Note: the PDK is modified. The flow below ran on ASAP7 with modified .lib files, in which the cells' delays, pin capacitances and power were randomly rescaled. The results are therefore not those of the original ASAP7. The other PDK files (.lef, .gds, wire RC) are unchanged.

===== config.mk =====
export PLATFORM = asap7
export DESIGN_NAME = io_seq_flat
export DESIGN_NICKNAME = d
export VERILOG_FILES = /design/src/rtl/nano_pkg.sv /design/src/rtl/io_seq_if.sv /design/src/rtl/io_fifo.sv /design/src/rtl/io_seq.sv /design/src/flat_wrapper.sv
export SDC_FILE = /design/constraint.sdc
export NUM_CORES = 1
export LEC_CHECK = 0
export BUFFER_PORTS_ARGS = -buffer_cell BUFx4_ASAP7_75t_R
export CORE_UTILIZATION = 53
export CORNER = WC
export CTS_CLUSTER_DIAMETER = 15
export DETAILED_ROUTE_END_ITERATION = 12
export PLACE_DENSITY = 0.84
export SETUP_SLACK_MARGIN = 10.0
export SLEW_MARGIN = 20
export SYNTH_ARGS = -nofsm -noshare
export SYNTH_HDL_FRONTEND = slang
export SYNTH_SLANG_ARGS = --single-unit
export WC_NLDM_LIB_FILES = /design/modified/asap7sc7p5t_AO_RVT_SS_nldm_211120.lib /design/modified/asap7sc7p5t_INVBUF_RVT_SS_nldm_220122.lib /design/modified/asap7sc7p5t_OA_RVT_SS_nldm_211120.lib /design/modified/asap7sc7p5t_SIMPLE_RVT_SS_nldm_211120.lib /design/modified/asap7sc7p5t_SEQ_RVT_SS_nldm_220123.lib

===== constraint.sdc =====
# times in ps, capacitances in fF
create_clock -name clk -period 360 [get_ports clk]
set_input_delay 72 -clock clk [delete_from_list [all_inputs] [get_ports clk]]
set_output_delay 72 -clock clk [all_outputs]
set_load 2 [all_outputs]

===== src/rtl/nano_pkg.sv =====
// Opcode table and io_seq state encodings, shared between the Nano control unit and io_seq.
package nano_pkg;

    localparam logic [3:0] opNOP    = 4'h0;
    localparam logic [3:0] opADD    = 4'h1;
    localparam logic [3:0] opSUB    = 4'h2;
    localparam logic [3:0] opAND    = 4'h3;
    localparam logic [3:0] opOR     = 4'h4;
    localparam logic [3:0] opXOR    = 4'h5;
    localparam logic [3:0] opNOT    = 4'h6;
    localparam logic [3:0] opSHL    = 4'h7;
    localparam logic [3:0] opSHR    = 4'h8;
    localparam logic [3:0] opLDI    = 4'h9;
    localparam logic [3:0] opLD     = 4'hA;
    localparam logic [3:0] opST     = 4'hB;
    localparam logic [3:0] opJMP    = 4'hC;
    localparam logic [3:0] opBZ     = 4'hD;
    localparam logic [3:0] opINPUT  = 4'hE;
    localparam logic [3:0] opOUTPUT = 4'hF;

    typedef enum logic [1:0] {
        IO_IDLE     = 2'd0,
        IO_IN_WAIT  = 2'd1,
        IO_IN_WR    = 2'd2,
        IO_OUT_WAIT = 2'd3
    } io_state_e;

endpackage


===== src/rtl/io_seq_if.sv =====
// External ready/valid ports of io_seq: one input stream and one output stream.
interface io_seq_if #(parameter int DATA_W = 8);

    logic [DATA_W-1:0] in_data;
    logic              in_valid;
    logic              in_ready;
    logic [DATA_W-1:0] out_data;
    logic              out_valid;
    logic              out_ready;

    // master is the io_seq side; slave is the external producer/sink
    modport master (
        input  in_data, in_valid, out_ready,
        output in_ready, out_data, out_valid
    );

    modport slave (
        output in_data, in_valid, out_ready,
        input  in_ready, out_data, out_valid
    );

endinterface


===== src/rtl/io_fifo.sv =====
// Small output FIFO with a combinational head; full-FIFO push is legal when a pop happens in the same cycle.
module io_fifo #(
    parameter int DATA_W    = 8,
    parameter int OUT_DEPTH = 4
) (
    input  logic              clk,
    input  logic              rst,
    input  logic              push,
    input  logic              pop,
    input  logic [DATA_W-1:0] din,
    output logic [DATA_W-1:0] head,
    output logic              full,
    output logic              empty
);

    localparam int AW = $clog2(OUT_DEPTH);

    logic [AW-1:0]     wr_ptr_reg;
    logic [AW-1:0]     rd_ptr_reg;
    logic [AW:0]       count_reg;
    logic [DATA_W-1:0] entry_q [OUT_DEPTH];
    logic              do_push;
    logic              do_pop;

    assign full    = (count_reg == (AW+1)'(OUT_DEPTH));
    assign empty   = (count_reg == '0);
    assign do_pop  = pop & ~empty;
    assign do_push = push & (~full | do_pop);
    assign head    = empty ? '0 : entry_q[rd_ptr_reg];

    genvar gi;
    generate
        for (gi = 0; gi < OUT_DEPTH; gi++) begin : g_entry
            logic [DATA_W-1:0] entry_reg;
            always_ff @(posedge clk or negedge rst) begin
                if (!rst)
                    entry_reg <= '0;
                else if (do_push && (wr_ptr_reg == AW'(gi)))
                    entry_reg <= din;
            end
            assign entry_q[gi] = entry_reg;
        end
    endgenerate

    // Power-of-two depth lets the pointers wrap naturally.
    always_ff @(posedge clk or negedge rst) begin
        if (!rst) begin
            wr_ptr_reg <= '0;
            rd_ptr_reg <= '0;
            count_reg  <= '0;
        end else begin
            if (do_push) wr_ptr_reg <= wr_ptr_reg + 1'b1;
            if (do_pop)  rd_ptr_reg <= rd_ptr_reg + 1'b1;
            case ({do_push, do_pop})
                2'b10:   count_reg <= count_reg + 1'b1;
                2'b01:   count_reg <= count_reg - 1'b1;
                default: count_reg <= count_reg;
            endcase
        end
    end

endmodule


===== src/rtl/io_seq.sv =====
// Sequences Nano INPUT/OUTPUT instructions: timed wait for input data, FIFO-buffered output.
module io_seq
    import nano_pkg::*;
#(
    parameter int DATA_W    = 8,
    parameter int OUT_DEPTH = 4,
    parameter int TIMEOUT   = 255
) (
    input  logic              clk,
    input  logic              rst,
    input  logic              start,
    input  logic [3:0]        OP,
    input  logic [DATA_W-1:0] RegData,
    io_seq_if.master          io,
    output logic              Stall,
    output logic              WrIO,
    output logic [DATA_W-1:0] WrData,
    output logic              Done,
    output logic              TimeoutErr,
    input  logic              err_clr
);

    localparam logic [7:0] TO_LAST = 8'(TIMEOUT - 1);

    io_state_e         state_reg;
    logic [7:0]        cnt_reg;
    logic [DATA_W-1:0] wr_data_reg;
    logic [DATA_W-1:0] out_word_reg;
    logic              wr_io_reg;
    logic              done_reg;
    logic              err_reg;

    logic              is_in;
    logic              is_out;
    logic              fifo_full;
    logic              fifo_empty;
    logic              pop;
    logic              push_ok;
    logic              fifo_push;
    logic [DATA_W-1:0] fifo_din;

    assign is_in   = start & (OP == opINPUT);
    assign is_out  = start & (OP == opOUTPUT);
    assign pop     = ~fifo_empty & io.out_ready;
    assign push_ok = ~fifo_full | pop;

    always_comb begin
        fifo_push = 1'b0;
        fifo_din  = RegData;
        if (state_reg == IO_IDLE && is_out && push_ok) begin
            fifo_push = 1'b1;
        end else if (state_reg == IO_OUT_WAIT && push_ok) begin
            fifo_push = 1'b1;
            fifo_din  = out_word_reg;
        end
    end

    io_fifo #(
        .DATA_W    (DATA_W),
        .OUT_DEPTH (OUT_DEPTH)
    ) u_fifo (
        .clk   (clk),
        .rst   (rst),
        .push  (fifo_push),
        .pop   (pop),
        .din   (fifo_din),
        .head  (io.out_data),
        .full  (fifo_full),
        .empty (fifo_empty)
    );

    assign io.out_valid = ~fifo_empty;
    assign io.in_ready  = (state_reg == IO_IN_WAIT);
    assign Stall        = (state_reg != IO_IDLE) | is_in | (is_out & ~push_ok);
    assign WrIO         = wr_io_reg;
    assign WrData       = wr_data_reg;
    assign Done         = done_reg;
    assign TimeoutErr   = err_reg;

    always_ff @(posedge clk or negedge rst) begin
        if (!rst) begin
            state_reg    <= IO_IDLE;
            cnt_reg      <= '0;
            wr_data_reg  <= '0;
            out_word_reg <= '0;
            wr_io_reg    <= 1'b0;
            done_reg     <= 1'b0;
            err_reg      <= 1'b0;
        end else begin
            wr_io_reg <= 1'b0;
            done_reg  <= 1'b0;
            // A timeout later in this block overrides the clear.
            if (err_clr) err_reg <= 1'b0;
            case (state_reg)
                IO_IDLE: begin
                    if (is_in) begin
                        state_reg <= IO_IN_WAIT;
                        cnt_reg   <= '0;
                    end else if (is_out) begin
                        if (push_ok) begin
                            done_reg <= 1'b1;
                        end else begin
                            state_reg    <= IO_OUT_WAIT;
                            out_word_reg <= RegData;
                        end
                    end
                end
                IO_IN_WAIT: begin
                    if (io.in_valid) begin
                        wr_data_reg <= io.in_data;
                        wr_io_reg   <= 1'b1;
                        done_reg    <= 1'b1;
                        state_reg   <= IO_IN_WR;
                    end else if (cnt_reg == TO_LAST) begin
                        wr_data_reg <= '0;
                        err_reg     <= 1'b1;
                        wr_io_reg   <= 1'b1;
                        done_reg    <= 1'b1;
                        state_reg   <= IO_IN_WR;
                    end else begin
                        cnt_reg <= cnt_reg + 1'b1;
                    end
                end
                IO_IN_WR: begin
                    state_reg <= IO_IDLE;
                end
                IO_OUT_WAIT: begin
                    if (push_ok) begin
                        done_reg  <= 1'b1;
                        state_reg <= IO_IDLE;
                    end
                end
                default: state_reg <= IO_IDLE;
            endcase
        end
    end

endmodule

===== src/flat_wrapper.sv =====
// flat-port wrapper written by rule: the top's interface ports become plain ports
module io_seq_flat import nano_pkg::*;
#(
    parameter int DATA_W    = 8,
    parameter int OUT_DEPTH = 4,
    parameter int TIMEOUT   = 255
)
  (clk, rst, start, OP, RegData, Stall, WrIO, WrData, Done, TimeoutErr, err_clr, io_in_data, io_in_valid, io_out_ready, io_in_ready, io_out_data, io_out_valid);
  io_seq_if #(.DATA_W(DATA_W)) io_i ();
  input  logic clk;
  input  logic rst;
  input  logic start;
  input  logic [3:0] OP;
  input  logic [DATA_W-1:0] RegData;
  output logic Stall;
  output logic WrIO;
  output logic [DATA_W-1:0] WrData;
  output logic Done;
  output logic TimeoutErr;
  input  logic err_clr;
  input wire logic [$bits(io_i.in_data)-1:0] io_in_data;
  input wire logic [$bits(io_i.in_valid)-1:0] io_in_valid;
  input wire logic [$bits(io_i.out_ready)-1:0] io_out_ready;
  output wire logic [$bits(io_i.in_ready)-1:0] io_in_ready;
  output wire logic [$bits(io_i.out_data)-1:0] io_out_data;
  output wire logic [$bits(io_i.out_valid)-1:0] io_out_valid;
  assign io_i.in_data = io_in_data;
  assign io_i.in_valid = io_in_valid;
  assign io_i.out_ready = io_out_ready;
  assign io_in_ready = io_i.in_ready;
  assign io_out_data = io_i.out_data;
  assign io_out_valid = io_i.out_valid;
  io_seq #(.DATA_W(DATA_W), .OUT_DEPTH(OUT_DEPTH), .TIMEOUT(TIMEOUT)) u_core (.clk(clk), .rst(rst), .start(start), .OP(OP), .RegData(RegData), .io(io_i), .Stall(Stall), .WrIO(WrIO), .WrData(WrData), .Done(Done), .TimeoutErr(TimeoutErr), .err_clr(err_clr));
endmodule

===== asap7_excerpts/config.mk =====
# Some lines of asap7/config.mk
# A value set with ?= is a default, which the design's own settings replace.
export DONT_USE_CELLS          = *x1p*_ASAP7* *xp*_ASAP7*
export DONT_USE_CELLS          += SDF* ICG*
export IO_PLACER_H             ?= M4
export IO_PLACER_V             ?= M5
export MIN_ROUTING_LAYER       ?= M2
export MIN_CLK_ROUTING_LAYER   ?= M4
export MAX_ROUTING_LAYER       ?= M7

===== asap7_excerpts/tech.lef =====
# Some lines of asap7/lef/asap7_tech_1x_201209.lef
LAYER M2
  TYPE ROUTING ;
  DIRECTION HORIZONTAL ;
  WIDTH 0.018 ;
  PITCH 0.045 0.036 ;
END M2
LAYER M3
  TYPE ROUTING ;
  DIRECTION VERTICAL ;
  PITCH 0.036 ;
  WIDTH 0.018 ;
END M3
LAYER M4
  TYPE ROUTING ;
  DIRECTION HORIZONTAL ;
  PITCH 0.048 ;
  WIDTH 0.024 ;
END M4
LAYER M5
  TYPE ROUTING ;
  DIRECTION VERTICAL ;
  PITCH 0.048 ;
  WIDTH 0.024 ;
END M5
LAYER M6
  TYPE ROUTING ;
  DIRECTION HORIZONTAL ;
  PITCH 0.064 ;
  WIDTH 0.032 ;
END M6
LAYER M7
  TYPE ROUTING ;
  DIRECTION VERTICAL ;
  PITCH 0.064 ;
  WIDTH 0.032 ;
  TYPE ROUTING ;
  DIRECTION VERTICAL ;
END M7
# Some lines of asap7/lef/asap7sc7p5t_28_R_1x_220121a.lef
SITE asap7sc7p5t
  CLASS CORE ;
  SIZE 0.054 BY 0.270 ;
END asap7sc7p5t

===== asap7_excerpts/setRC.tcl =====
# Some lines of asap7/setRC.tcl
# Resistance in kohm and capacitance in fF, per um of wire. Final timing uses extracted values instead.
set_layer_rc -layer M2 -resistance 4.62311E-02 -capacitance 1.84542E-01
set_layer_rc -layer M3 -resistance 3.63251E-02 -capacitance 1.53955E-01
set_layer_rc -layer M4 -resistance 2.03083E-02 -capacitance 1.89434E-01
set_layer_rc -layer M5 -resistance 1.93005E-02 -capacitance 1.71593E-01
set_layer_rc -layer M6 -resistance 1.18619E-02 -capacitance 1.76146E-01
set_layer_rc -layer M7 -resistance 1.25311E-02 -capacitance 1.47030E-01
set_wire_rc -signal -resistance 3.23151E-02 -capacitance 1.73323E-01
set_wire_rc -clock -resistance 5.13971E-02 -capacitance 1.44549E-01

===== asap7_excerpts/modified/cells.lib =====
/* modified .lib (not the original values) */
/* Excerpt of the modified library that the flow read. It holds, for a selection of cell families,
   the type with the most total area after synthesis (run 1). It also covers part of the worst setup
   path after synthesis (run 1). Delay tables are given for some arcs of that path, cut to the rows
   and columns near its slews and loads. Further tables are examples, with their first few index
   points only. Units and nominal conditions, the same in each file, are given once. Everything else
   is left out. */
/* /design/modified/asap7sc7p5t_AO_RVT_SS_nldm_211120.lib (modified) */
library (asap7sc7p5t_AO_RVT_SS_nldm_211120) {
  delay_model : table_lookup;
  capacitive_load_unit (1,ff);
  leakage_power_unit : "1pW";
  time_unit : "1ps";
  voltage_unit : "1V";
  nom_voltage : 0.63;
  lu_table_template (delay_template_7x7_x1) {
    variable_1 : input_net_transition;
    variable_2 : total_output_net_capacitance;
  }
  cell (AO21x1_ASAP7_75t_R) {
    area : 0.08748;
    leakage_power () {
      value : 2281.67;
    }
    pin (Y) {
      direction : output;
      function : "(A1 * A2) + (B)";
      timing () {
        related_pin : "A1";
        timing_sense : positive_unate;
        timing_type : combinational;
        cell_rise (delay_template_7x7_x1) {
          index_1 ("5, 10, 20");
          index_2 ("0.72, 1.44, 2.88");
          values ( \
            "18.3978, 22.3127, 29.5256", \
            "19.3393, 23.2565, 30.4683", \
            "21.1602, 25.0519, 32.266" \
          );
        }
      }
    }
    pin (A1) {
      direction : input;
      capacitance : 0.535086;
    }
    pin (A2) {
      direction : input;
      capacitance : 0.549382;
    }
    pin (B) {
      direction : input;
      capacitance : 0.550307;
    }
  }
}
/* /design/modified/asap7sc7p5t_INVBUF_RVT_SS_nldm_220122.lib (modified) */
library (asap7sc7p5t_INVBUF_RVT_SS_nldm_211120) {
  lu_table_template (delay_template_7x7_x1) {
    variable_1 : input_net_transition;
    variable_2 : total_output_net_capacitance;
  }
  cell (BUFx2_ASAP7_75t_R) {
    area : 0.0729;
    leakage_power () {
      value : 3960.39;
    }
    pin (Y) {
      direction : output;
      function : "A";
      timing () {
        related_pin : "A";
        timing_sense : positive_unate;
        timing_type : combinational;
        cell_rise (delay_template_7x7_x1) {
          index_1 ("5, 10, 20");
          index_2 ("1.44, 2.88");
          values ( \
            "17.329, 21.0904", \
            "18.676, 22.4542", \
            "21.2269, 24.971" \
          );
        }
      }
    }
    pin (A) {
      direction : input;
      capacitance : 0.52676;
    }
  }
  cell (INVx1_ASAP7_75t_R) {
    area : 0.04374;
    leakage_power () {
      value : 1923.47;
    }
    pin (Y) {
      direction : output;
      function : "!A";
      timing () {
        related_pin : "A";
        timing_sense : negative_unate;
        timing_type : combinational;
        cell_rise (delay_template_7x7_x1) {
          index_1 ("5, 10");
          index_2 ("0.72, 1.44");
          values ( \
            "8.44563, 12.4298", \
            "9.94968, 13.9613" \
          );
        }
      }
    }
    pin (A) {
      direction : input;
      capacitance : 0.630855;
    }
  }
}
/* /design/modified/asap7sc7p5t_OA_RVT_SS_nldm_211120.lib (modified) */
library (asap7sc7p5t_OA_RVT_SS_nldm_211120) {
  lu_table_template (delay_template_7x7_x1) {
    variable_1 : input_net_transition;
    variable_2 : total_output_net_capacitance;
  }
  power_lut_template (power_template_7x7_x1) {
    variable_1 : input_transition_time;
    variable_2 : total_output_net_capacitance;
  }
  cell (OA211x2_ASAP7_75t_R) {
    area : 0.11664;
    pin (Y) {
      direction : output;
      function : "(A1 * B * C) + (A2 * B * C)";
      timing () {
        related_pin : "A1";
        timing_sense : positive_unate;
        timing_type : combinational;
        cell_rise (delay_template_7x7_x1) {
          index_1 ("40, 80");
          index_2 ("1.44, 2.88");
          values ( \
            "39.8012, 45.0969", \
            "48.7223, 54.1104" \
          );
        }
      }
    }
    pin (A1) {
      direction : input;
      capacitance : 0.452518;
    }
    pin (A2) {
      direction : input;
      capacitance : 0.481403;
    }
    pin (B) {
      direction : input;
      capacitance : 0.364942;
    }
    pin (C) {
      direction : input;
      capacitance : 0.375156;
    }
  }
  cell (OA21x2_ASAP7_75t_R) {
    area : 0.10206;
    leakage_power () {
      value : 5290.84;
    }
    pin (Y) {
      direction : output;
      function : "(A1 * B) + (A2 * B)";
      internal_power () {
        related_pin : "B";
        when : "(!A1 * A2)";
        rise_power (power_template_7x7_x1) {
          index_1 ("5, 10, 20");
          index_2 ("1.44, 2.88, 5.76");
          values ( \
            "0.232635, 0.242855, 0.252376", \
            "0.22938, 0.23924, 0.248925", \
            "0.223883, 0.232811, 0.242483" \
          );
        }
      }
    }
    pin (A1) {
      direction : input;
      capacitance : 0.513005;
    }
    pin (A2) {
      direction : input;
      capacitance : 0.542924;
    }
    pin (B) {
      direction : input;
      capacitance : 0.531608;
    }
  }
}
/* /design/modified/asap7sc7p5t_SIMPLE_RVT_SS_nldm_211120.lib (modified) */
library (asap7sc7p5t_SIMPLE_RVT_SS_nldm_211120) {
  lu_table_template (delay_template_7x7_x1) {
    variable_1 : input_net_transition;
    variable_2 : total_output_net_capacitance;
  }
  power_lut_template (power_template_7x7_x1) {
    variable_1 : input_transition_time;
    variable_2 : total_output_net_capacitance;
  }
  cell (AND3x1_ASAP7_75t_R) {
    area : 0.08748;
    leakage_power () {
      value : 3287;
    }
    pin (Y) {
      direction : output;
      function : "(A * B * C)";
      timing () {
        related_pin : "A";
        timing_sense : positive_unate;
        timing_type : combinational;
        cell_rise (delay_template_7x7_x1) {
          index_1 ("5, 10");
          index_2 ("0.72, 1.44, 2.88");
          values ( \
            "22.3305, 26.3927, 33.4401", \
            "23.1734, 27.2117, 34.2792" \
          );
        }
      }
    }
    pin (A) {
      direction : input;
      capacitance : 0.757162;
    }
    pin (B) {
      direction : input;
      capacitance : 0.705364;
    }
    pin (C) {
      direction : input;
      capacitance : 0.704273;
    }
  }
  cell (NAND2x1_ASAP7_75t_R) {
    area : 0.08748;
    leakage_power () {
      value : 2539.55;
    }
    pin (Y) {
      direction : output;
      function : "(!A) + (!B)";
      timing () {
        related_pin : "A";
        timing_sense : negative_unate;
        timing_type : combinational;
        cell_rise (delay_template_7x7_x1) {
          index_1 ("40, 80");
          index_2 ("1.44, 2.88, 5.76, 11.52");
          values ( \
            "23.1055, 29.9034, 42.8505, 69.1088", \
            "31.2541, 39.9895, 53.7382, 80.0759" \
          );
        }
      }
      internal_power () {
        related_pin : "B";
        rise_power (power_template_7x7_x1) {
          index_1 ("5, 10");
          index_2 ("0.72, 1.44, 2.88");
          values ( \
            "0.191994, 0.197999, 0.202368", \
            "0.184109, 0.191628, 0.196836" \
          );
        }
      }
    }
    pin (A) {
      direction : input;
      capacitance : 0.878654;
    }
    pin (B) {
      direction : input;
      capacitance : 0.878222;
    }
  }
  cell (NOR2x1_ASAP7_75t_R) {
    area : 0.08748;
    leakage_power () {
      value : 3164.92;
    }
    pin (Y) {
      direction : output;
      function : "(!A * !B)";
      timing () {
        related_pin : "A";
        timing_sense : negative_unate;
        timing_type : combinational;
        cell_rise (delay_template_7x7_x1) {
          index_1 ("5, 10");
          index_2 ("0.72, 1.44, 2.88");
          values ( \
            "12.2713, 16.3634, 24.4583", \
            "13.7076, 17.83, 25.9582" \
          );
        }
      }
    }
    pin (A) {
      direction : input;
      capacitance : 1.05303;
    }
    pin (B) {
      direction : input;
      capacitance : 1.07033;
    }
  }
  cell (OR2x6_ASAP7_75t_R) {
    area : 0.17496;
    pin (Y) {
      direction : output;
      function : "(A) + (B)";
      timing () {
        related_pin : "A";
        timing_sense : positive_unate;
        timing_type : combinational;
        cell_rise (delay_template_7x7_x1) {
          index_1 ("5, 10, 20");
          index_2 ("2.88, 5.76, 11.52");
          values ( \
            "31.7929, 36.5873, 44.9956", \
            "33.693, 38.6183, 47.0189", \
            "38.1593, 43.062, 51.4639" \
          );
        }
      }
    }
    pin (A) {
      direction : input;
      capacitance : 0.873417;
    }
    pin (B) {
      direction : input;
      capacitance : 0.860254;
    }
  }
  cell (OR4x1_ASAP7_75t_R) {
    area : 0.10206;
    leakage_power () {
      value : 2365.46;
    }
    pin (Y) {
      direction : output;
      function : "(A) + (B) + (C) + (D)";
    }
    pin (A) {
      direction : input;
      capacitance : 0.509669;
    }
    pin (B) {
      direction : input;
      capacitance : 0.46909;
    }
    pin (C) {
      direction : input;
      capacitance : 0.465385;
    }
    pin (D) {
      direction : input;
      capacitance : 0.48295;
    }
  }
  cell (TIEHIx1_ASAP7_75t_R) {
    area : 0.04374;
    leakage_power () {
      value : 2.05391;
    }
    pin (H) {
      direction : output;
      function : "1";
    }
  }
  cell (XNOR2x2_ASAP7_75t_R) {
    area : 0.16038;
    leakage_power () {
      value : 8068.7;
    }
    pin (Y) {
      direction : output;
      function : "(A * B) + (!A * !B)";
      timing () {
        related_pin : "A";
        timing_sense : positive_unate;
        timing_type : combinational;
        when : "B";
        cell_rise (delay_template_7x7_x1) {
          index_1 ("5, 10, 20");
          index_2 ("1.44, 2.88, 5.76");
          values ( \
            "29.3256, 34.7376, 44.0887", \
            "30.5426, 35.9566, 45.3085", \
            "32.9413, 38.3453, 47.7002" \
          );
        }
      }
    }
    pin (A) {
      direction : input;
      capacitance : 0.857081;
    }
    pin (B) {
      direction : input;
      capacitance : 0.815851;
    }
  }
}
/* /design/modified/asap7sc7p5t_SEQ_RVT_SS_nldm_220123.lib (modified) */
library (asap7sc7p5t_SEQ_RVT_SS_nldm_220123) {
  lu_table_template (delay_template_7x7) {
    variable_1 : input_net_transition;
    variable_2 : total_output_net_capacitance;
  }
  power_lut_template (passive_power_template_7x1) {
    variable_1 : input_transition_time;
  }
  cell (DFFASRHQNx1_ASAP7_75t_R) {
    area : 0.37908;
    leakage_power () {
      value : 5846.41;
    }
    pin (QN) {
      direction : output;
      function : "IQN";
      timing () {
        related_pin : "CLK";
        timing_sense : non_unate;
        timing_type : rising_edge;
        cell_fall (delay_template_7x7) {
          index_1 ("5, 10, 20");
          index_2 ("1.44, 2.88");
          values ( \
            "59.2009, 68.57", \
            "60.4241, 69.795", \
            "62.8516, 72.2258" \
          );
        }
      }
    }
    pin (CLK) {
      direction : input;
      capacitance : 0.516439;
      internal_power () {
        when : "(!D * !RESETN * !SETN * !QN)";
        rise_power (passive_power_template_7x1) {
          index_1 ("5, 10, 20");
          values ( \
            "0.225004, 0.223338, 0.220698" \
          );
        }
      }
    }
    pin (D) {
      direction : input;
      capacitance : 0.628095;
    }
    pin (RESETN) {
      direction : input;
      capacitance : 0.83779;
    }
    pin (SETN) {
      direction : input;
      capacitance : 1.22143;
    }
    ff (IQN,IQNN) {
      clear : "!SETN";
      clocked_on : "CLK";
      next_state : "!D";
      preset : "!RESETN";
    }
  }
}

The following results are with the modified .lib, not the original.
---- Use of the excerpt's cells after synthesis (run 1) ----
instances and area
  library cell      count  area of all instances (um^2)
  DFFASRHQNx1       68     25.777
  NAND2x1           56     4.899
  OA21x2            42     4.287
  OA211x2           19     2.216
  BUFx2             30     2.187
  INVx1             47     2.056
  NOR2x1            21     1.837
  AO21x1            20     1.750
  XNOR2x2           8      1.283
  AND3x1            10     0.875
  OR4x1             6      0.612
  OR2x6             3      0.525
  TIEHIx1           1      0.044
  other types (13)  42     4.418
  all cells         373    52.765

---- Worst setup path after synthesis (run 1), arc by arc ----
Ideal clock, no wire load.
start of the path
  kind .................................... register to register
  clock arrival at the launching flip-flop .. 0.0 ps
arcs
  library cell  arc      edges       input transition (ps)  fanout  output load (fF)  cell delay (ps)
  DFFASRHQNx1   CLK->QN  rise->fall  0.0                    4       2.75              66.5
  OR4x1         D->Y     fall->fall  38.8                   1       0.43              71.0
  OR5x1         E->Y     fall->fall  22.8                   5       3.71              115.2
  NAND2x1       A->Y     fall->rise  67.0                   5       3.12              37.8
  OA211x2       A1->Y    rise->rise  46.0                   1       0.87              39.0
  OR2x6         A->Y     rise->rise  15.9                   1       0.63              32.5
at the end point
  data arrival time ....................... 362.1 ps
  data required time ...................... 337.6 ps
  setup slack ............................. -24.5 ps

The following results are with the modified .lib, not the original.
==> results of run 1 <==
==> through the flow <==
| step | hold slack [ps] | worst slack, ps | instances |
|---|---|---|---|
| 3_5_place_dp | 69.25 | 11.82 | 551 |
| 4_1_cts | 25.34 | -18.26 | 573 |
| 2_1_floorplan | 53.36 | -3.805 | 440 |
| 5_1_grt | 20.96 | -34.68 | 577 |
| 3_3_place_gp | 68.87 | 13.12 | 551 |
| 6_report | 26.24 | -21.65 | 577 |
==> cells by family after synthesis <==
| family | Yosys count | share of synthesized area [%] |
|---|---|---|
| AOI/OAI and AO/OA | 99 | 19.76 |
| xor gates and xnor gates | 8 | 2.432 |
| buffers and inverters | 78 | 8.151 |
| DFF | 68 | 48.85 |
| other | 1 | 0.08290 |
| and+or+nand+nor | 119 | 20.72 |
==> worst min-delay path: stages <==
cell	delay, ps
BUFx4	19
INVx1	7
AO32x1	21
==> layout by cell type (no fill, tap or decap), types with 8 or more instances in the layout <==
cell and n:
INVx1 45, NAND2x1 53, OA21x2 42, BUFx2 29, AND3x1 10, OA211x2 19
NOR2x1 21, AO21x1 20, AO32x1 10, TIEHIx1 68, XNOR2x2 8, BUFx4 46
DFFASRHQNx1 68
==> timing repair <==
item,CTS,global route
resized for setup,12,8
setup buffers,5,3
gates cloned,1,1
endpoints found under the setup margin,15,17
pin swaps,5,7
==> final cells by class <==
class / instances / share of cell area (%)
clock buffer: 11 / 1.808
clock inverter: 5 / 0.7368
inverter: 48 / 3.282
multi-input combinational: 228 / 35.63
sequential: 68 / 39.47
tap: 72 / 3.215
tie: 68 / 4.555
timing repair buffer: 77 / 11.30
==> cells in the mapped netlist (2+ instances only) <==
master	number	area [um^2]
BUFx2	30	2.187
AO21x1	20	1.750
OR2x2	3	0.2624
NAND2x1	56	4.899
INVx1	47	2.056
OA21x2	42	4.287
AO32x1	10	1.166
DFFASRHQNx1	68	25.78
OR4x1	6	0.6124
OA211x2	19	2.216
AND3x1	10	0.8748
OR2x6	3	0.5249
OR5x1	2	0.2333
XNOR2x2	8	1.283
AND2x2	7	0.6124
OR3x1	4	0.3499
OAI21x1	4	0.4666
NOR2x1	21	1.837
AND4x1	6	0.6124
==> final timing paths <==
| path | slack (ps) | end | startpoint |
|---|---|---|---|
| setup / recovery | -22 | Stall | u_core.u_fifo.count_reg[2]$_DFFE_PN0P_ |
| hold / removal | 26 | u_core.TimeoutErr$_DFF_PN0_ | err_clr |
| setup reg to reg | 15 | u_core.cnt_reg[6]$_DFFE_PN0P_ | u_core.cnt_reg[2]$_DFFE_PN0P_ |
| hold reg to reg | 68 | u_core.u_fifo.g_entry[3].entry_reg[4]$_DFFE_PN0P_ | u_core.u_fifo.g_entry[3].entry_reg[4]$_DFFE_PN0P_ |
| max in group asynchronous | 261 | u_core.u_fifo.g_entry[2].entry_reg[1]$_DFFE_PN0P_ | rst |
| min in group asynchronous | 40 | u_core.out_word_reg[4]$_DFFE_PN0P_ | rst |
==> power by group through the flow <==
stage,logic (uW),clock network (uW),registers (uW)
after floorplan,475,0,354
after global placement,590,0,357
after detailed placement,598,0,359
after CTS,626,146,354
after global routing,661,151,358
final,639,145,354
==> routing by layer <==
layer	wire length, um	vias up	track usage [%]
M7	0	-	0
M6	0	0	0
M5	28	0	2.974
M4	133	33	3.340
M3	494	287	16.69
M2	343	2076	19.16
M1	-	1421	-
==> results.tsv, run 1 <==
stage	metric	value	unit
global_routing	global_route_wire_length_before_repair	1.631	mm
timing	maxSlewViolCount	0	
floorplan	initial_utilization	54.63	%
cells_and_area	flip_flop_count_of_the_largest_register_after_layout	32	
clock_network	clk_latency	72	ps
cells_and_area	filler_cell_count	464	
floorplan	die_area	143.4	um^2
clock_network	number_of_clock_sinks	68	
floorplan	die_height	11.98	um
drt	detailroute.via_count	3817	
synth	synth.yosys.seq_area_share	48.85	%
hold_path	timing.hold.worst.class	in2reg	
floorplan	core_area	96.58	um^2
synth	synthesis.area_per_instance	0.1415	um^2
power_and_ir_drop	design_power_total	1139	uW
setup_path	critical-path-max-stage-delay	64	ps
global_routing	grt_max_degree	69	
synth	synthArstFlopShare	100.0	%
cells_and_area	multi_input_area	23.27	um^2
cells_and_area	syn2layout_area_growth	23.76	%
drt	drc_violation_total_after_the_first_tritonroute_iteration	94	
place	dp_hpwl	693.3	um
setup_path	timing.critical_path.buf_inv	1	
cells_and_area	post_route_cells_drive_above_1_share	36.24	%
setup_path	largest_fanout_of_any_net_on_the_critical_path	2	
synth	synth_ff_type	DFFASRHQNx1	
timing	final_critical_path_setup_slack	-21.65	ps
synth	ys_warn_count	1	
flow_run	max_cap_viol_count	0	
clock_network	clock_tree.root_cell	BUFx2	
drt	remaining_drc_errors	0	
timing	setup-tns-final	-36.37	ps
clock_network	path_clk_slew	50	ps
place	io_buffers	47	
global_routing	grt_remaining_overflow	0	
setup_path	critical-path-slowest-cell	DFFASRHQNx1	
timing	max_freq	2620	MHz
power_and_ir_drop	netSwitchingPower	360.0	uW
global_routing	vias_in_the_first_global_route	3500	
power_and_ir_drop	comb_power_share	56.1	%
timing	post-route-period-util	106.0	%
setup_path	cp_data_required_time	288	ps
power_and_ir_drop	clock_power_share	12.8	%
global_routing	grt_usage	8.553	%
power_and_ir_drop	p_leak	1.249	uW
cells_and_area	final_area	65.30	um^2
timing	setup_viol	8	
setup_path	worst_setup_path_start_kind	flop	
timing	timing.final.crit_period	381.6	ps
drt	route.detailed.vias_per_inst	6.615	
clock_network	holdBufCountCts	0	
drt	wl	999	um
synth	ys_ff_latch	68	
setup_path	timing.critical_path.arrival	310	ps
timing	timing.slew.headroom	35.44	%
cells_and_area	seqCellArea	25.78	um^2
run_status	violations_in_the_final_reports	negative setup slack	
setup_path	ff2ff_path_depth	6	
cells_and_area	net_count_reported_at_finish	526	
power_and_ir_drop	power_switching_share	31.60	%
place	dpl_cell_area	62.17	um^2
power_and_ir_drop	internal	777.9	uW
timing	max_slew.worst_pin.slew	206.6	ps
clock_network	ctsHtreeMaxLevel	3	
cells_and_area	finish.utilization	67.62	%
place	place_congestion	0.5599	
power_and_ir_drop	cellPowerDensity	17440	nW/um^2
clock_network	clockBufferDepth	2	
setup_path	critical_path_cell_count	5	
run_status	status	finished with violations	
floorplan	boundaryPins	48	
setup_path	timing.critical_path.cells	OR2x2 -> NOR2x1 -> OA21x2 -> OR3x1 -> BUFx4f	
setup_path	worstSetupPathType	reg2out	
setup_path	worst_path_dominant_cell_family	simple AND/OR/NAND/NOR gates	
floorplan	rows	36	
synth	syn_inst	373	
setup_path	endpoint_kind	output port	
synth	netlist-cell-type-count	26	
cells_and_area	num_antenna_cells	0	
hold_path	min_delay_path_depth	3	
timing	final.setup_skew	8.996	ps
power_and_ir_drop	vdd_ir_drop_max	0.006505	V
timing	hold_viol	0	
clock_network	cts_made_buffers	9	
timing	rsz0062_at_grt	yes	
drt	route.detailed.wl_per_inst	1.731	um
drt	first_pass_iters	4	
clock_network	cts_tree	built	
synth	mappedNetlistArea	52.77	um^2
drt	ant_nets	0	
floorplan	die_width	11.98	um
power_and_ir_drop	share_seq_of_total_power	31.1	%
(Power assumes the default switching activity.)
==> run 2, diff against run 1 <==
--- a/config.mk
+++ b/config.mk
@@ -6,6 +6,7 @@
 export NUM_CORES = 1
 export LEC_CHECK = 0
 export BUFFER_PORTS_ARGS = -buffer_cell BUFx4_ASAP7_75t_R
+export CORE_ASPECT_RATIO = 1.1
 export CORE_UTILIZATION = 53
 export CORNER = WC
 export CTS_CLUSTER_DIAMETER = 15
The following results are with the modified .lib, not the original.
==> run 2 against run 1 <==
The run still ends with negative setup slack unresolved. Core utilization increased by 0.74 points. Fmax grew 0.75%. Sequential power is 1% higher.
==> results.tsv, run 2 (synthesis gave the netlist of run 1 again) <==
stage	metric	value	unit	change
power_and_ir_drop	power_switching_share	31.18	%	was 31.60%
flow_run	max_cap_viol_count	0		unchanged
cells_and_area	post_route_cells_drive_above_1_share	38.66	%	was 36.24%
cells_and_area	syn2layout_area_growth	25.61	%	was 23.76%
cells_and_area	flip_flop_count_of_the_largest_register_after_layout	32		unchanged
drt	m4WireLength	123	um	was 133 um
timing	max_slew.worst_pin.slew	248.8	ps	was 206.6 ps
power_and_ir_drop	cellPowerDensity	17180	nW/um^2	was 17440 nW/um^2
drt	remaining_drc_errors	0		unchanged
floorplan	boundaryPins	48		unchanged
floorplan	core_area	96.96	um^2	was 96.58 um^2
clock_network	ctsHtreeMaxLevel	3		unchanged
power_and_ir_drop	comb_power_share	57.1	%	was 56.1%
timing	max_freq	2640	MHz	was 2620 MHz
cells_and_area	net_count_reported_at_finish	528		was 526
drt	m2Wirelength	343	um	unchanged
drt	first_pass_iters	3		was 4
clock_network	clock_tree.root_cell	BUFx2		unchanged
clock_network	path_clk_slew	42	ps	was 50 ps
drt	ant_nets	0		unchanged
floorplan	die_area	143.5	um^2	was 143.4 um^2
global_routing	grt_usage	8.260	%	was 8.553%
setup_path	timing.critical_path.cells	NAND2x2 -> NOR2x1 -> OA21x2 -> OR3x1 -> BUFx4f		was OR2x2 -> NOR2x1 -> OA21x2 -> OR3x1 -> BUFx4f
setup_path	r2r-start	u_core.u_fifo.count_reg[1]$_DFFE_PN0P_		was u_core.cnt_reg[2]$_DFFE_PN0P_
floorplan	die_width	11.51	um	was 11.98 um
floorplan	rows	38		was 36
drt	highest_layer	M5		unchanged
setup_path	critical-path-max-stage-delay	74	ps	was 64 ps
cells_and_area	multi_input_area	23.79	um^2	was 23.27 um^2
clock_network	holdBufCountCts	0		unchanged
power_and_ir_drop	p_leak	1.281	uW	was 1.249 uW
setup_path	worst_setup_path_start_kind	flop		unchanged
global_routing	grt_max_degree	69		unchanged
timing	hold_viol	0		unchanged
cells_and_area	num_antenna_cells	0		unchanged
setup_path	critical-path-slowest-cell	DFFASRHQNx1		unchanged
setup_path	timing.critical_path.arrival	307	ps	was 310 ps
cells_and_area	final_cell_mix	68 x DFFASRHQNx1, 68 x TIEHIx1, 46 x INVx1		was 68 x DFFASRHQNx1, 68 x TIEHIx1, 53 x NAND2x1
power_and_ir_drop	netSwitchingPower	354.9	uW	was 360.0 uW
timing	setup_viol	6		was 8
power_and_ir_drop	design_power_total	1138	uW	was 1139 uW
place	io_buffers	47		unchanged
run_status	violations_in_the_final_reports	negative setup slack		unchanged
clock_network	clockBufferDepth	2		unchanged
timing	timing.final.crit_period	378.8	ps	was 381.6 ps
floorplan	initial_utilization	54.42	%	was 54.63%
timing	final.setup_skew	7.406	ps	was 8.996 ps
cells_and_area	seqCellArea	25.78	um^2	unchanged
clock_network	clk_latency	68	ps	was 72 ps
floorplan	die_height	12.46	um	was 11.98 um
drt	route.detailed.wl_per_inst	1.667	um	was 1.731 um
timing	final_critical_path_setup_slack	-18.80	ps	was -21.65 ps
timing	timing.slew.headroom	22.23	%	was 35.44%
setup_path	cp_data_required_time	288	ps	about the same
cells_and_area	filler_cell_count	480		was 464
hold_path	timing.hold.worst.class	in2reg		unchanged
global_routing	grt_remaining_overflow	0		unchanged
timing	maxSlewViolCount	0		unchanged
timing	rsz0062_at_grt	yes		unchanged
drt	drc_violation_total_after_the_first_tritonroute_iteration	62		was 94
power_and_ir_drop	vdd_ir_drop_max	0.006610	V	was 0.006505 V
power_and_ir_drop	clock_power_share	11.3	%	was 12.8%
drt	route.detailed.vias_per_inst	6.465		was 6.615
setup_path	endpoint_kind	output port		unchanged
global_routing	global_route_wire_length_before_repair	1.549	mm	was 1.631 mm
run_status	status	finished with violations		unchanged
power_and_ir_drop	internal	782.2	uW	was 777.9 uW
drt	detailroute.via_count	3769		was 3817
setup_path	worst_setup_path_startpoint	u_core.u_fifo.count_reg[1]$_DFFE_PN0P_		was u_core.u_fifo.count_reg[2]$_DFFE_PN0P_
place	place.detailed.instances	556		was 551
timing	post-route-period-util	105.2	%	was 106.0%
global_routing	vias_in_the_first_global_route	3367		was 3500
hold_path	hp-start	RegData[4]		was err_clr
power_and_ir_drop	share_seq_of_total_power	31.5	%	was 31.1%
setup_path	timing.critical_path.buf_inv	1		unchanged
setup_path	largest_fanout_of_any_net_on_the_critical_path	4		was 2
setup_path	worstSetupPathType	reg2out		unchanged
clock_network	cts_tree	built		unchanged
clock_network	number_of_clock_sinks	68		unchanged
drt	wl	972	um	was 999 um
place	dp_hpwl	663.5	um	was 693.3 um
drt	m3RoutedLength	481	um	was 494 um
place	place_congestion	0.5576		was 0.5599
cells_and_area	filler_free_cell_count_of_the_finished_design	583		was 577
clock_network	cts_made_buffers	9		unchanged
setup_path	worst_path_dominant_cell_family	simple AND/OR/NAND/NOR gates		unchanged
-- run 2: per-layer routing --
| metal | vias to the layer above | track usage, % |
|---|---|---|
| M7 | - | 0 |
| M6 | 0 | 0 |
| M5 | 0 | 3.035 |
| M4 | 26 | 3.475 |
| M3 | 236 | 16.30 |
| M2 | 2083 | 17.93 |
| M1 | 1424 | - |
-- run 2: stage by stage --
step	setup TNS [ps]	utilization (%)	setup WS [ps]	instance area [um^2]	hold WS (ps)
final	-51.25	68.36	-18.80	66.28	31.76
after global routing	-114.5	68.36	-30.82	66.28	24.85
after CTS	-160.9	66.35	-20.01	64.33	28.69
after detailed placement	0	64.29	8.139	62.33	68.88
after global placement	0	64.29	7.453	62.33	68.77
after floorplan	-10.19	-	-3.805	55.70	53.36
-- run 2: layout make-up --
class	instances	share of cell area, %
Timing Repair Buffer	80	11.99
Clock inverter	3	0.3740
Multi-Input combinational cell	227	35.90
Tap cell	76	3.344
Inverter	48	3.234
Clock buffer	13	1.782
Sequential cell	68	38.89
Tie cell	68	4.487
-- run 2: worst paths after layout --
kind	to	slack [ps]	cells past startpoint
worst min register to register	u_core.u_fifo.g_entry[3].entry_reg[5]$_DFFE_PN0P_	67	2
worst max-delay path	Stall	-19	5
worst max register to register	u_core.u_fifo.g_entry[3].entry_reg[5]$_DFFE_PN0P_	7	9
worst min-delay path	u_core.out_word_reg[4]$_DFFE_PN0P_	32	2
min in group asynchronous	u_core.u_fifo.g_entry[0].entry_reg[7]$_DFFE_PN0P_	33	1
max in group asynchronous	u_core.cnt_reg[4]$_DFFE_PN0P_	245	1
-- run 2: worst register-to-register path, delay by kind of cell, from the launching register on --
family	cells	stage delay [ps]
compound gates	1	26
buf+inv	4	101
flops	1	74
simple gates	4	133
-- run 2: what timing repair did --
item,in CTS,in global routing
pin swaps,6,24
gates resized for setup,6,37
gates cloned,1,2
setup buffers,3,5
setup endpoints to repair,24,27
-- run 2: power groups by stage --
| stage | Sequential (uW) | Clock (uW) | Combinational [uW] |
|---|---|---|---|
| 2_1_floorplan | 354 | 0 | 475 |
| 3_3_place_gp | 356 | 0 | 590 |
| 3_5_place_dp | 357 | 0 | 597 |
| 4_1_cts | 352 | 129 | 607 |
| 5_1_grt | 364 | 135 | 674 |
| 6_report | 359 | 129 | 650 |
==> run 3, diff against run 2 <==
--- a/config.mk
+++ b/config.mk
@@ -11,7 +11,7 @@
 export CORNER = WC
 export CTS_CLUSTER_DIAMETER = 15
 export DETAILED_ROUTE_END_ITERATION = 12
-export PLACE_DENSITY = 0.84
+export PLACE_DENSITY = 0.78
 export SETUP_SLACK_MARGIN = 10.0
 export SLEW_MARGIN = 20
 export SYNTH_ARGS = -nofsm -noshare
The following results are with the modified .lib, not the original.
==> run 3 against run 2 <==
The run still ends with negative setup slack unresolved. Worst hold slack worse by 1.3 ps. Non-clock buffer count is 2 lower. Combinational power is 5.1% lower. Critical path depth stayed put. Register-to-register slack better by 3 ps. Cell area is 1.9% lower. Cell count is 0.34% lower. Sequential share of layout area is 0.75 points higher. Count of clock-buffer cells in the layout stayed put. Clock power hardly changed. Worst setup slack better by 4.8 ps. Global-route usage is 0.16 points higher. Critical path type unchanged. Critical endpoint unchanged. Largest cell class unchanged. Largest power group unchanged. Highest routed layer unchanged.
==> results.tsv, run 3 (synthesis gave the netlist of run 1 again) <==
stage	metric	value	unit	change
run_status	status	finished with violations		unchanged
run_status	violations_in_the_final_reports	negative setup slack		unchanged
flow_run	max_cap_viol_count	0		unchanged
timing	max_slew.worst_pin.slew	207.1	ps	was 248.8 ps
timing	rsz0062_at_grt	yes		unchanged
clock_network	cts_made_buffers	9		unchanged
timing	post-route-period-util	103.9	%	was 105.2%
clock_network	cts_tree	built		unchanged
floorplan	boundaryPins	48		unchanged
power_and_ir_drop	comb_power_share	56.3	%	was 57.1%
hold_path	min_delay_worst_endpoint	u_core.TimeoutErr$_DFF_PN0_		was u_core.out_word_reg[4]$_DFFE_PN0P_
cells_and_area	net_count_reported_at_finish	526		was 528
setup_path	largest_fanout_of_any_net_on_the_critical_path	2		was 4
timing	timing.final.crit_period	374.0	ps	was 378.8 ps
power_and_ir_drop	clock_power_share	11.9	%	was 11.3%
setup_path	timing.critical_path.arrival	302	ps	was 307 ps
setup_path	endpoint_kind	output port		unchanged
setup_path	cp_data_required_time	288	ps	about the same
setup_path	reg2reg_to	u_core.cnt_reg[5]$_DFFE_PN0P_		was u_core.u_fifo.g_entry[3].entry_reg[5]$_DFFE_PN0P_
drt	remaining_drc_errors	0		unchanged
drt	drc_violation_total_after_the_first_tritonroute_iteration	95		was 62
timing	timing.slew.headroom	35.28	%	was 22.23%
drt	m4WireLength	104	um	was 123 um
cells_and_area	num_antenna_cells	0		unchanged
cells_and_area	multi_input_area	22.95	um^2	was 23.79 um^2
power_and_ir_drop	netSwitchingPower	339.0	uW	was 354.9 uW
power_and_ir_drop	internal	757.1	uW	was 782.2 uW
hold_path	hp-start	err_clr		was RegData[4]
drt	route.detailed.vias_per_inst	6.320		was 6.465
cells_and_area	syn2layout_area_growth	23.24	%	was 25.61%
floorplan	core_area	96.96	um^2	unchanged
setup_path	reg2reg_slack	10	ps	was 7 ps
setup_path	worstSetupPathType	reg2out		unchanged
cells_and_area	post_route_cells_drive_above_1_share	35.64	%	was 38.66%
clock_network	ctsHtreeMaxLevel	3		unchanged
cells_and_area	filler_cell_count	526		was 480
clock_network	number_of_clock_sinks	68		unchanged
hold_path	min_delay_path_depth	3		was 2
floorplan	die_height	12.46	um	unchanged
drt	m3RoutedLength	468	um	was 481 um
global_routing	grt_usage	8.417	%	was 8.260%
clock_network	path_clk_slew	42	ps	about the same
timing	final.setup_skew	7.359	ps	was 7.406 ps
clock_network	clock_tree.root_cell	BUFx2		unchanged
clock_network	clockBufferDepth	2		unchanged
timing	setup_viol	9		was 6
place	preCtsSetupSlack	6.008	ps	was 8.139 ps
drt	first_pass_iters	2		was 3
cells_and_area	flip_flop_count_of_the_largest_register_after_layout	32		unchanged
timing	final_critical_path_setup_slack	-14.02	ps	was -18.80 ps
power_and_ir_drop	vdd_ir_drop_max	0.005543	V	was 0.006610 V
timing	maxSlewViolCount	0		unchanged
global_routing	vias_in_the_first_global_route	3486		was 3367
power_and_ir_drop	power_switching_share	30.89	%	was 31.18%
floorplan	die_width	11.51	um	unchanged
drt	route.detailed.wl_per_inst	1.611	um	was 1.667 um
place	io_buffers	47		unchanged
clock_network	holdBufCountCts	0		unchanged
place	place_congestion	0.5542		was 0.5576
global_routing	grt_max_degree	69		unchanged
power_and_ir_drop	share_seq_of_total_power	31.8	%	was 31.5%
drt	ant_nets	0		unchanged
drt	detailroute.via_count	3672		was 3769
floorplan	rows	38		unchanged
setup_path	r2r-start	u_core.cnt_reg[3]$_DFFE_PN0P_		was u_core.u_fifo.count_reg[1]$_DFFE_PN0P_
power_and_ir_drop	cellPowerDensity	16870	nW/um^2	was 17180 nW/um^2
drt	m2Wirelength	330	um	was 343 um
cells_and_area	final_cell_mix	68 x DFFASRHQNx1, 68 x TIEHIx1, 54 x NAND2x1		was 68 x DFFASRHQNx1, 68 x TIEHIx1, 46 x INVx1
cells_and_area	finish.utilization	67.07	%	was 68.36%
cells_and_area	filler_free_cell_count_of_the_finished_design	581		was 583
setup_path	worst_setup_path_start_kind	flop		unchanged
place	dp_hpwl	655.3	um	was 663.5 um
clock_network	clk_latency	69	ps	was 68 ps
floorplan	initial_utilization	54.42	%	unchanged
timing	hold_viol	0		unchanged
drt	wl	936	um	was 972 um
timing	max_freq	2674	MHz	was 2640 MHz
place	place.detailed.instances	554		was 556
hold_path	timing.hold.worst.class	in2reg		unchanged
global_routing	grt_remaining_overflow	0		unchanged
power_and_ir_drop	p_leak	1.241	uW	was 1.281 uW
global_routing	global_route_wire_length_before_repair	1.564	mm	was 1.549 mm
cells_and_area	seqCellArea	25.78	um^2	unchanged
floorplan	die_area	143.5	um^2	unchanged
setup_path	ff2ff_path_depth	6		was 9
-- run 3: cell count changes in the layout (fill, tap and decap cells not counted), sizes merged --
| cell | previous run | this run |
|---|---|---|
| BUF | 93 | 91 |
-- run 3: how the worst max path moves through the flow --
| stage | startpoint | to | slack, ps | cells after the start |
|---|---|---|---|---|
| finish | u_core.u_fifo.count_reg[2]$_DFFE_PN0P_ | Stall | -14 | 5 |
| global route | u_core.u_fifo.count_reg[2]$_DFFE_PN0P_ | Stall | -31 | 5 |
| CTS | u_core.u_fifo.count_reg[2]$_DFFE_PN0P_ | Stall | -16 | 5 |
| detailed placement | u_core.cnt_reg[3]$_DFFE_PN0P_ | u_core.WrData[6]$_DFFE_PN0P_ | 6 | 6 |
| global placement | u_core.cnt_reg[3]$_DFFE_PN0P_ | u_core.WrData[2]$_DFFE_PN0P_ | 9 | 6 |
| floorplan | u_core.cnt_reg[5]$_DFFE_PN0P_ | u_core.cnt_reg[1]$_DFFE_PN0P_ | -4 | 5 |
-- run 3: metrics by stage --
stage / instance area (um^2) / hold WS, ps / power (uW) / TNS (ps)
after CTS: 64.57 / 29.60 / 1093 / -133.0
after global placement: 62.39 / 68.79 / 948.5 / 0
after detailed placement: 62.39 / 69.30 / 953.3 / 0
after global routing: 65.03 / 25.91 / 1133 / -265.5
final: 65.03 / 30.42 / 1097 / -109.5
after floorplan: 55.70 / 53.36 / 828.5 / -10.19
-- run 3: final cells by class --
type                       instances  area share [%]
clock buffer                      13           1.883
clock inverter                     3          0.3587
inverter                          48           3.296
multi-input combinational        227           35.29
sequential                        68           39.64
tap                               76           3.408
tie                               68           4.574
timing repair buffer              78           11.55
-- run 3: critical path: stages, from the launching register on --
cell and delay, ps:
DFFASRHQNx1 60, OR2x2 39, NOR2x1 17, OA21x2 31
OR3x1 60, BUFx4f 26
-- run 3: timing repair --
item / CTS / global route
setup buffers: 5 / 5
setup endpoints to repair: 26 / 29
pin swaps: 7 / 7
cloned: 1 / 0
hold endpoints to repair: 0 / 0
gates resized for setup: 7 / 3
-- run 3: per-layer routing --
metal	vias to the layer above	track usage, %	share of wire [%]
M2	2020	17.19	35
M7	-	0	0
M6	0	0	0
M1	1420	-	-
M3	202	17.28	50
M4	30	3.861	11
M5	0	3.094	3.4
-- run 3: power groups by stage --
stage	Clock [uW]	Sequential [uW]	Combinational (uW)
6_report	131	349	617
5_1_grt	137	354	641
4_1_cts	131	350	611
3_5_place_dp	0	355	598
3_3_place_gp	0	354	594
2_1_floorplan	0	354	475
